$ cat config.mk
export PLATFORM = ihp-sg13g2
export DESIGN_NAME = scoreboard_multi_display
export DESIGN_NICKNAME = d
export VERILOG_FILES = /design/src/rtl/scoreboard_multi_display.sv
export SDC_FILE = /design/constraint.sdc
export NUM_CORES = 1
export LEC_CHECK = 0
export ABC_AREA = 1
export BUFFER_PORTS_ARGS = -buffer_cell sg13g2_buf_4
export CAP_MARGIN = 10
export CORE_UTILIZATION = 59
export DETAILED_ROUTE_END_ITERATION = 8
export HOLD_SLACK_MARGIN = 0.12
export PLACE_DENSITY = 0.91
export RECOVER_POWER = 25
export SYNTH_ARGS = -nofsm -noshare
export SYNTH_HDL_FRONTEND = slang
export SYNTH_SLANG_ARGS = --single-unit
export TNS_END_PERCENT = 20
$ cat constraint.sdc
create_clock -name clock -period 1.7 [get_ports clock]
set_input_delay 0.255 -clock clock [delete_from_list [all_inputs] [get_ports clock]]
set_output_delay 0.255 -clock clock [all_outputs]
set_load 0.05 [all_outputs]
$ cat src/rtl/scoreboard_multi_display.sv
// rtl/scoreboard_multi_display.sv - seven-segment score/level/debug display with blink, high score and overflow
module scoreboard_multi_display #(
  parameter int DIGITS      = 6,
  parameter int SCORE_WIDTH = 8,
  parameter int LZB         = 1
) (
  input  logic                     clock,
  input  logic                     reset,
  input  logic                     screenClock,
  input  logic [SCORE_WIDTH-1:0]   size,
  input  logic [2:0]               level,
  input  logic                     gameOver,
  input  logic                     debugMode,
  input  logic [7:0]               appleLocX,
  input  logic [8:0]               appleLocY,
  output logic [7*DIGITS-1:0]      seg,
  output logic                     busy,
  output logic [SCORE_WIDTH-1:0]   highScore
);

  localparam int CW    = (SCORE_WIDTH > 9) ? SCORE_WIDTH : 9;
  localparam int CNT_W = $clog2(CW) + 1;
  localparam int H     = DIGITS / 2;
  localparam int BW    = 4 * DIGITS;
  localparam int SW    = 7 * DIGITS;

  typedef enum logic [2:0] {IDLE, SHIFT_A, LATCH_A, SHIFT_B, LATCH_B} state_t;

  state_t             state, next_state;
  logic               sc_q, go_q, blink_phase, dbg_q, start, last;
  logic [2:0]         level_q;
  logic [8:0]         y_q;
  logic [CNT_W-1:0]   cnt;
  logic [BW-1:0]      bcd, adj;
  logic [CW-1:0]      bin;
  logic [7*H-1:0]     x_field;
  logic [SW-1:0]      score_w, half_w, normal_word, debug_word;

  function automatic logic [6:0] dec(input logic [3:0] d);
    case (d)
      4'd0: dec = 7'h40;
      4'd1: dec = 7'h79;
      4'd2: dec = 7'h24;
      4'd3: dec = 7'h30;
      4'd4: dec = 7'h19;
      4'd5: dec = 7'h12;
      4'd6: dec = 7'h02;
      4'd7: dec = 7'h78;
      4'd8: dec = 7'h00;
      4'd9: dec = 7'h10;
      default: dec = 7'h7F;
    endcase
  endfunction

  // Renders the low f digits of b; digits above the field stay blank.
  function automatic logic [SW-1:0] fmt_field(input logic [BW-1:0] b, input int f);
    logic [SW-1:0] r;
    logic          ovf;
    logic          lead;
    logic [3:0]    nib;
    r    = '1;
    ovf  = 1'b0;
    lead = (LZB != 0);
    for (int i = 0; i < DIGITS; i++)
      if (i >= f && b[4*i +: 4] != 4'd0) ovf = 1'b1;
    for (int i = DIGITS - 1; i >= 0; i--) begin
      if (i < f) begin
        nib = b[4*i +: 4];
        if (ovf) r[7*i +: 7] = 7'h3F;
        else if (lead && nib == 4'd0 && i != 0) r[7*i +: 7] = 7'h7F;
        else begin
          r[7*i +: 7] = dec(nib);
          lead = 1'b0;
        end
      end
    end
    return r;
  endfunction

  assign busy  = (state != IDLE);
  assign start = screenClock & ~sc_q & ~busy;
  assign last  = (cnt == CNT_W'(CW - 1));

  always_comb begin
    adj = bcd;
    for (int i = 0; i < DIGITS; i++)
      if (bcd[4*i +: 4] >= 4'd5) adj[4*i +: 4] = bcd[4*i +: 4] + 4'd3;
    score_w     = fmt_field(bcd, DIGITS - 2);
    half_w      = fmt_field(bcd, H);
    normal_word = score_w;
    normal_word[7*(DIGITS-2) +: 7] = 7'h7F;
    normal_word[7*(DIGITS-1) +: 7] = dec({1'b0, level_q});
    debug_word  = {half_w[7*H-1:0], x_field};
  end

  always_ff @(posedge clock) begin
    if (!reset) state <= IDLE;
    else        state <= next_state;
  end

  always_comb begin
    next_state = state;
    case (state)
      IDLE:    if (start) next_state = SHIFT_A;
      SHIFT_A: if (last) next_state = LATCH_A;
      LATCH_A: next_state = dbg_q ? SHIFT_B : IDLE;
      SHIFT_B: if (last) next_state = LATCH_B;
      LATCH_B: next_state = IDLE;
      default: next_state = IDLE;
    endcase
  end

  always_ff @(posedge clock) begin
    if (!reset) begin
      sc_q        <= 1'b0;
      go_q        <= 1'b0;
      highScore   <= '0;
      blink_phase <= 1'b0;
      seg         <= '1;
      bcd         <= '0;
      bin         <= '0;
      cnt         <= '0;
      level_q     <= '0;
      dbg_q       <= 1'b0;
      y_q         <= '0;
      x_field     <= '1;
    end else begin
      sc_q <= screenClock;
      go_q <= gameOver;
      // High score tracks the live score and is independent of the conversion engine.
      if (gameOver && !go_q && size > highScore) highScore <= size;
      case (state)
        IDLE: if (start) begin
          bin         <= debugMode ? CW'(appleLocX) : CW'(size);
          bcd         <= '0;
          cnt         <= '0;
          level_q     <= level;
          dbg_q       <= debugMode;
          y_q         <= appleLocY;
          blink_phase <= gameOver ? ~blink_phase : 1'b0;
        end
        SHIFT_A, SHIFT_B: begin
          bcd <= {adj[BW-2:0], bin[CW-1]};
          bin <= {bin[CW-2:0], 1'b0};
          cnt <= cnt + CNT_W'(1);
        end
        LATCH_A: begin
          cnt <= '0;
          if (dbg_q) begin
            x_field <= half_w[7*H-1:0];
            bcd     <= '0;
            bin     <= CW'(y_q);
          end else begin
            seg <= blink_phase ? '1 : normal_word;
          end
        end
        LATCH_B: seg <= blink_phase ? '1 : debug_word;
        default: ;
      endcase
    end
  end

endmodule

==> results of run 1 <==
==> worst min-delay path, delay by kind of cell <==
kind                   cells  cell delay, ps
AOI/OAI and AO/OA          2             160
buffers and inverters      1              60
==> layout make-up <==
cell class                      count  share of cell area (%)
Clock buffer                       49                    7.84
Clock inverter                      3                  0.0851
Inverter                          103                    2.99
Multi-Input combinational cell    709                    32.0
Sequential cell                   163                    41.6
Tie cell                          163                    6.17
Timing Repair Buffer              184                    9.27
==> power groups by stage <==
| stage | sequential (uW) | clock (uW) | combinational, uW |
|---|---|---|---|
| 2_1_floorplan | 6440 | 0 | 1310 |
| 3_3_place_gp | 6040 | 0 | 2510 |
| 3_5_place_dp | 6060 | 0 | 2550 |
| 4_1_cts | 6030 | 4090 | 2620 |
| 5_1_grt | 6050 | 4280 | 2740 |
| 6_report | 6010 | 4080 | 2510 |
==> per-stage QoR <==
stage | cell area (um^2) | utilization, % | hold WS (ps)
6_report | 19200 | 75.6 | 155
5_1_grt | 19200 | 75.6 | 153
4_1_cts | 19500 | 76.8 | 133
3_5_place_dp | 17600 | 69.5 | 280
3_3_place_gp | 17600 | 69.5 | 279
2_1_floorplan | 16300 | - | 266
==> cells in the final DEF (no fill, tap or decap) <==
cell type        n
o21ai_1         92
nand2_2          9
a221oi_1         1
nand2b_1        53
nand4_1          5
nand3_1         53
nor2b_1          8
nor4_1           8
nor2b_2          2
buf_16          16
nand2_1        202
buf_1          126
inv_2            7
nor2_1          75
dlygate4sd3_1   21
nand2b_2         3
nor3_1          23
nand3b_1         2
a21oi_1        132
and2_1           2
tiehi          163
inv_1           99
a21oi_2          2
dfrbpq_1       163
buf_4           34
nor2_2           9
a22oi_1         17
nor4_2           1
buf_8           33
buf_2            3
nor3_2           8
a21o_1           2
==> per-layer routing <==
metal	up-vias	track usage [%]	share of wire (%)
Metal5	-	0	0.060
Metal3	326	15.5	40
Metal2	3653	30.1	55
Metal4	4	0.324	5.2
Metal1	4029	-	-
==> kinds of logic (layout without fill, tap and decap cells) <==
logic type / count (synthesis) / in the layout
other cells: 1 / 163
buf+inv: 156 / 339
simple gates: 463 / 463
flops: 163 / 163
compound gates: 246 / 246
==> path summary, 6_finish.rpt <==
| path | startpoint | endpoint | slack [ps] | cells after the start |
|---|---|---|---|---|
| max reg2reg | bcd[19]$_SDFFE_PN0P_ | seg[32]$_SDFFE_PN1P_ | 90 | 9 |
| min | level[0] | level_q[0]$_SDFFE_PN0P_ | 150 | 3 |
| max | screenClock | flip-flop | 70 | 17 |
| min reg2reg | y_q[0]$_SDFFE_PN0P_ | y_q[0]$_SDFFE_PN0P_ | 290 | 2 |
==> what timing repair did <==
item,4_1_cts,5_1_grt
setup endpoints to repair,0,25
gates resized for setup,0,10
hold buffers,21,0
setup buffers,0,2
hold endpoints to repair,23,0
==> results.md, run 1 <==
- CP top delay family: simple AND/OR/NAND/NOR gates
- Residual DRC count: 0
- Via count: around 8k
- Post-synth top area share: 52.8%
- Final setup violating endpoints: 0
- Crit path cell chain: dlygate4sd3_1 -> buf_4 -> inv_1 -> nor2_2 -> nand2b_2 -> nand3_1 -> buf_4 -> buf_1 -> nand2_1 -> nand2_1 -> nand2_1 -> nand2_1 -> nand2_1 -> nand2_1 -> nand2_1 -> nand2_1 -> nand2_1
- Hold Path Class: in2reg
- Crit-path max cell delay: 350 ps
- 1st-iter DRT viols: 647
- Register area share after synthesis: 52.8%
- Psw: 3260 uW
- DRT Pass-1 Iters: 5
- Number of well taps: 0
- # nets final: 1406
- DIE WIDTH: 195 um
- CTS max path bufs: 3
- Sw Ratio: 25.9%
- Top-count cell post-synth: nand2_1
- Critical Path Start Type: input pin
- Status: finished with violations
- DR WL Metal3: ~13000 um
- Area occupied by multi-input gates: 0.00614 mm^2
- Kind of critical path: in2reg
- GRT Residual Overflow: 0
- Worst Tran Pin Value: 328 ps
- Area contributors post-synth: dfrbpq_1, nand2_1, a21oi_1, o21ai_1, nor2_1
- Most Frequent Cell on Critical Path: nand2_1
- Sequential fraction of design power: 47.7%
- Final Hold Fails: 0
- CTS tree: done
- Routed WL per cell: 23.0 um
- Max Slew Vio Count: 0
- First-pass GRT wire length: 50300 um
- Max-fanout violation count: 1
- TritonCTS Sinks: about 160
- Worst-skew pair later-pin latency: 370 ps
- Routed Metal4 length: 1660 um
- Pwr Density: 657 mW/mm^2
- Crit path required time: 1940 ps
- Fin crit share: a little over nine tenths
- # Max-Cap Violations: 0
- Static leakage: between 0.5 and 0.6 uW
- Full die area: 0.0381 mm^2
- GRT Overall Usage: around 11%
- Max-slew headroom: 86.9%
- Dpl cells: 1299
- Vias in the first global route: 7828
- Initial antenna violation count: 0
- Core Box Area: 0.0254 mm^2
- Pre-CTS WS: 57.7 ps
- XOR/XNOR Fraction of Synth Area: 0%
- Failing checks: fanout limit
- Crit end category: flip-flop
- Number of diodes: 0
- Unique masters post-synth: 30
- RSZ-0062 raised after global routing: true
- Simple logic cell fraction of the synthesized area: 25.4%
- CP max stage cell: dlygate4sd3_1
- # rows: 42
- Crit Path Max Fanout: 8
- Max frequency: around 610 MHz
- Routability cong.: 0.527
- Initial Util: between 50% and 60%
- Cell taking the most area after synthesis: dfrbpq_1
- Clock root cell: buf_8
- Fill cells: 1045
- Multiplexer share of the synthesized area: 0%
- WL Metal2: 17200 um
- Area Growth Syn to Fin: 26.7%
- Final ANT Viol Nets: 0
- # H-tree levels: 5
- Synthesized netlist cell count: 1029
- Final TNS setup: 0 ps
- Vias/cell: around 5.8
- Largest net degree at the start of global routing: 17
- Share of layout cells above drive strength 1: 9.24%
- Power Total: 12600 uW
- YS warnings: 1
- Chip height: 195 um
- Internal power: 9330 uW
- Dominant synthesized flop cell: dfrbpq_1
- Clock Skew: 10.6 ps
- CP Buf/Inv Count: 5
- Max VDD drop: 12600 uV
- Main combinational cell family by area after synthesis: simple AND/OR/NAND/NOR gates
- Minimum clock period: about 1600 ps
- TritonCTS buffer count: 49
- Final WS setup: 73.9 ps
- Commonest cells in the netlist: nand2_1, dfrbpq_1, a21oi_1
- Syn Std Cell Area: 0.0151 mm^2
- Comb pwr share: approximately 20%
- Routed Wire Length: 31600 um
- Average cell area after synthesis: ~15 um^2
- Clock-pin slew on the worst setup and hold paths: 30 ps
- Post-Layout Cell Count: 1374
- Register area: 0.00799 mm^2
- Compound-Gate Fraction of Synth Area: 15.1%
- Clock power frac: 32.4%
- Port Buf Inserts: 83
- Hpwl dp: roughly 22000 um
- Register bit total from synthesis: 163
- I/O pin total: 84
- Worst EP arrival: 1870 ps
Power figures use the tool's default switching activity.
==> run 2: changes to the inputs <==
ABC_AREA = default   (was 1)
CAP_MARGIN = 30   (was 10)
CORE_UTILIZATION = 60   (was 59)
PLACE_DENSITY = default   (was 0.91)
PLACE_DENSITY_LB_ADDON = 0.05   (was default)
==> results.md, run 2 <==
- Status: finished with violations
- Failing checks: fanout limit
- Average cell area after synthesis: 15.4 um^2
- Top-count cell post-synth: dfrbpq_1
- Final Hold Fails: 0
- Max VDD drop: 12300 uV
- Sequential fraction of design power: 53.0%
- GRT Overall Usage: 10.7%
- Register bit total from synthesis: between 150 and 200
- 1st-iter DRT viols: between 400 and 500
- Routed WL per cell: ~23 um
- Unique masters post-synth: 39
- Final TNS setup: 0 ps
- Number of diodes: 0
- Pwr Density: 482 mW/mm^2
- Synthesized netlist cell count: 1052
- Clock root cell: buf_8
- Post-CTS Setup Inserts: 0
- Clock power frac: 42.2%
- Max frequency: 652 MHz
- Clock Skew: 7.10 ps
- Max-fanout violation count: 1
- # rows: 43
- Internal power: 8020 uW
- TritonCTS Sinks: around 160
- Kind of critical path: in2reg
- Sw Ratio: about 16%
- Core Box Area: 0.0266 mm^2
- Hpwl dp: about 24000 um
- # H-tree levels: 5
- Area contributors post-synth: dfrbpq_1, o21ai_1, nor2_1, a21oi_1, nand2_1
- Largest net degree at the start of global routing: 17
- Routed Wire Length: 31400 um
- DRT Pass-1 Iters: 5
- Full die area: 0.0397 mm^2
- Cell taking the most area after synthesis: dfrbpq_1
- Pre-CTS WS: about 110 ps
- Most frequent cells in the layout: dfrbpq_1, tiehi, buf_1, nor2_1, o21ai_1
- First-pass GRT wire length: 50100 um
- Comb pwr share: between 4 and 5%
- GRT Residual Overflow: 0
- Cell area after placement: approximately 0.019 mm^2
- Chip height: 199 um
- Syn Std Cell Area: 0.0162 mm^2
- Worst EP arrival: 1770 ps
- CTS max path bufs: 3
- Commonest cells in the netlist: dfrbpq_1, nor2_1, o21ai_1
- Hold Path Class: in2reg
- TritonCTS buffer count: between 40 and 50
- Register area share after synthesis: 49.3%
- Area Growth Syn to Fin: 23.0%
- Via count: approximately 8k
- Share of layout cells above drive strength 1: 8.81%
- Worst Tran Pin Value: 336 ps
- Routability cong.: 0.571
- Port Buf Inserts: 83
- Power Total: 9600 uW
- Crit path required time: approximately 1900 ps
- Crit Path Max Fanout: 5
- Critical Path Start Type: input pin
- Number of well taps: 0
- DIE WIDTH: 199 um
- Minimum clock period: 1530 ps
- CTS tree: done
- Psw: 1580 uW
- Static leakage: 0.541 uW
- Max Slew Vio Count: 0
- Final WS setup: roughly 170 ps
- Final ANT Viol Nets: 0
- Crit end category: flip-flop
- Initial antenna violation count: 0
- Clock-pin slew on the worst setup and hold paths: around 30 ps
- Final setup violating endpoints: 0
- Vias in the first global route: 7933
- # nets final: approximately 1.4k
- Dominant synthesized flop cell: dfrbpq_1
- Initial Util: 60.9%
- Worst-skew pair later-pin latency: roughly 370 ps
- Residual DRC count: 0
- Final Cell Area: 0.0199 mm^2
- Post-synth top area share: 49.3%
- Fin crit share: 90.3%
- # Max-Cap Violations: 0
- Max-slew headroom: 86.6%
- Vias/cell: 5.83
- RSZ-0062 raised after global routing: false
- I/O pin total: 84
- YS warnings: 1
-- run 2: cell types whose count changed after synthesis, moves of 25 or more --
cell,before,now
a21oi_1,133,86
a221oi_1,1,39
and2_1,2,30
buf_2,7,38
inv_1,97,70
nand2_1,204,86
nand2b_1,53,24
nand3_1,53,23
nor2_1,78,128
or2_1,0,25
-- run 2: final cells by class --
| cell class | instances | area, um^2 |
|---|---|---|
| clock buffer | 49 | 1500 |
| clock inverter | 3 | 16.3 |
| fill | 1226 | 6670 |
| inverter | 72 | 396 |
| multi-input combinational | 723 | 6960 |
| sequential | 163 | 7990 |
| tie | 163 | 1180 |
| timing repair buffer | 200 | 1890 |
-- run 2: repair_timing --
action / 4_1_cts / 5_1_grt
endpoints found under the hold margin: 11 / 0
setup endpoints to repair: 0 / 7
gates resized for setup: 0 / 1
hold buffers: 11 / 0
-- run 2: routing by layer --
| metal | routed length, um | vias up | share of wire (%) | track usage, % |
|---|---|---|---|---|
| Metal4 | 1530 | 8 | 4.9 | 0.145 |
| Metal2 | 16300 | 3561 | 52 | 27.5 |
| Metal3 | 13500 | 266 | 43 | 16.2 |
| Metal5 | 19 | - | 0.060 | 0 |
| Metal1 | - | 4165 | - | - |
-- run 2: cell families (layout without fill, tap and decap cells) --
kind of cell,Yosys count,after routing,synth area share [%]
and+or+nand+nor,426,426,22.9
AOI/OAI and AO/OA,263,263,16.6
buffers and inverters,165,324,7.69
DFF,163,163,49.3
xor gates and xnor gates,17,17,1.52
muxes,17,17,1.90
other,1,163,0.0448
-- run 2: through the flow --
step	std cells	hold slack, ps	util [%]
2_1_floorplan	1214	278	-
3_3_place_gp	1310	288	69.9
4_1_cts	1373	142	76.3
5_1_grt	1373	134	74.9
6_report	1373	160	74.9
3_5_place_dp	1310	293	69.9
-- run 2: critical path, cell delays in order --
cell and delay, ps:
dlygate4sd3_1 360, buf_4 80, nor2b_2 110, a21o_1 180, buf_1 110, o21ai_1 230
and4_1 240, o21ai_1 100, a21oi_1 100
-- run 2: power by group through the flow --
| stage | Sequential (uW) | Combinational, uW | Clock [uW] |
|---|---|---|---|
| 2_1_floorplan | 5130 | 272 | 0 |
| 3_3_place_gp | 5120 | 439 | 0 |
| 3_5_place_dp | 5120 | 444 | 0 |
| 4_1_cts | 5080 | 461 | 4090 |
| 5_1_grt | 5090 | 513 | 4260 |
| 6_report | 5080 | 462 | 4050 |
-- run 2: path summary, 6_finish.rpt --
path                         start                   endpoint  slack, ps  cells after the start
max reg2reg  state[2]$_SDFFE_PN0P_                  flip-flop        190                      8
min                        size[3]  highScore[3]$_SDFFE_PN0P_        160                      3
min reg2reg    y_q[3]$_SDFFE_PN0P_        y_q[3]$_SDFFE_PN0P_        300                      2
max                    screenClock                  flip-flop        170                      9
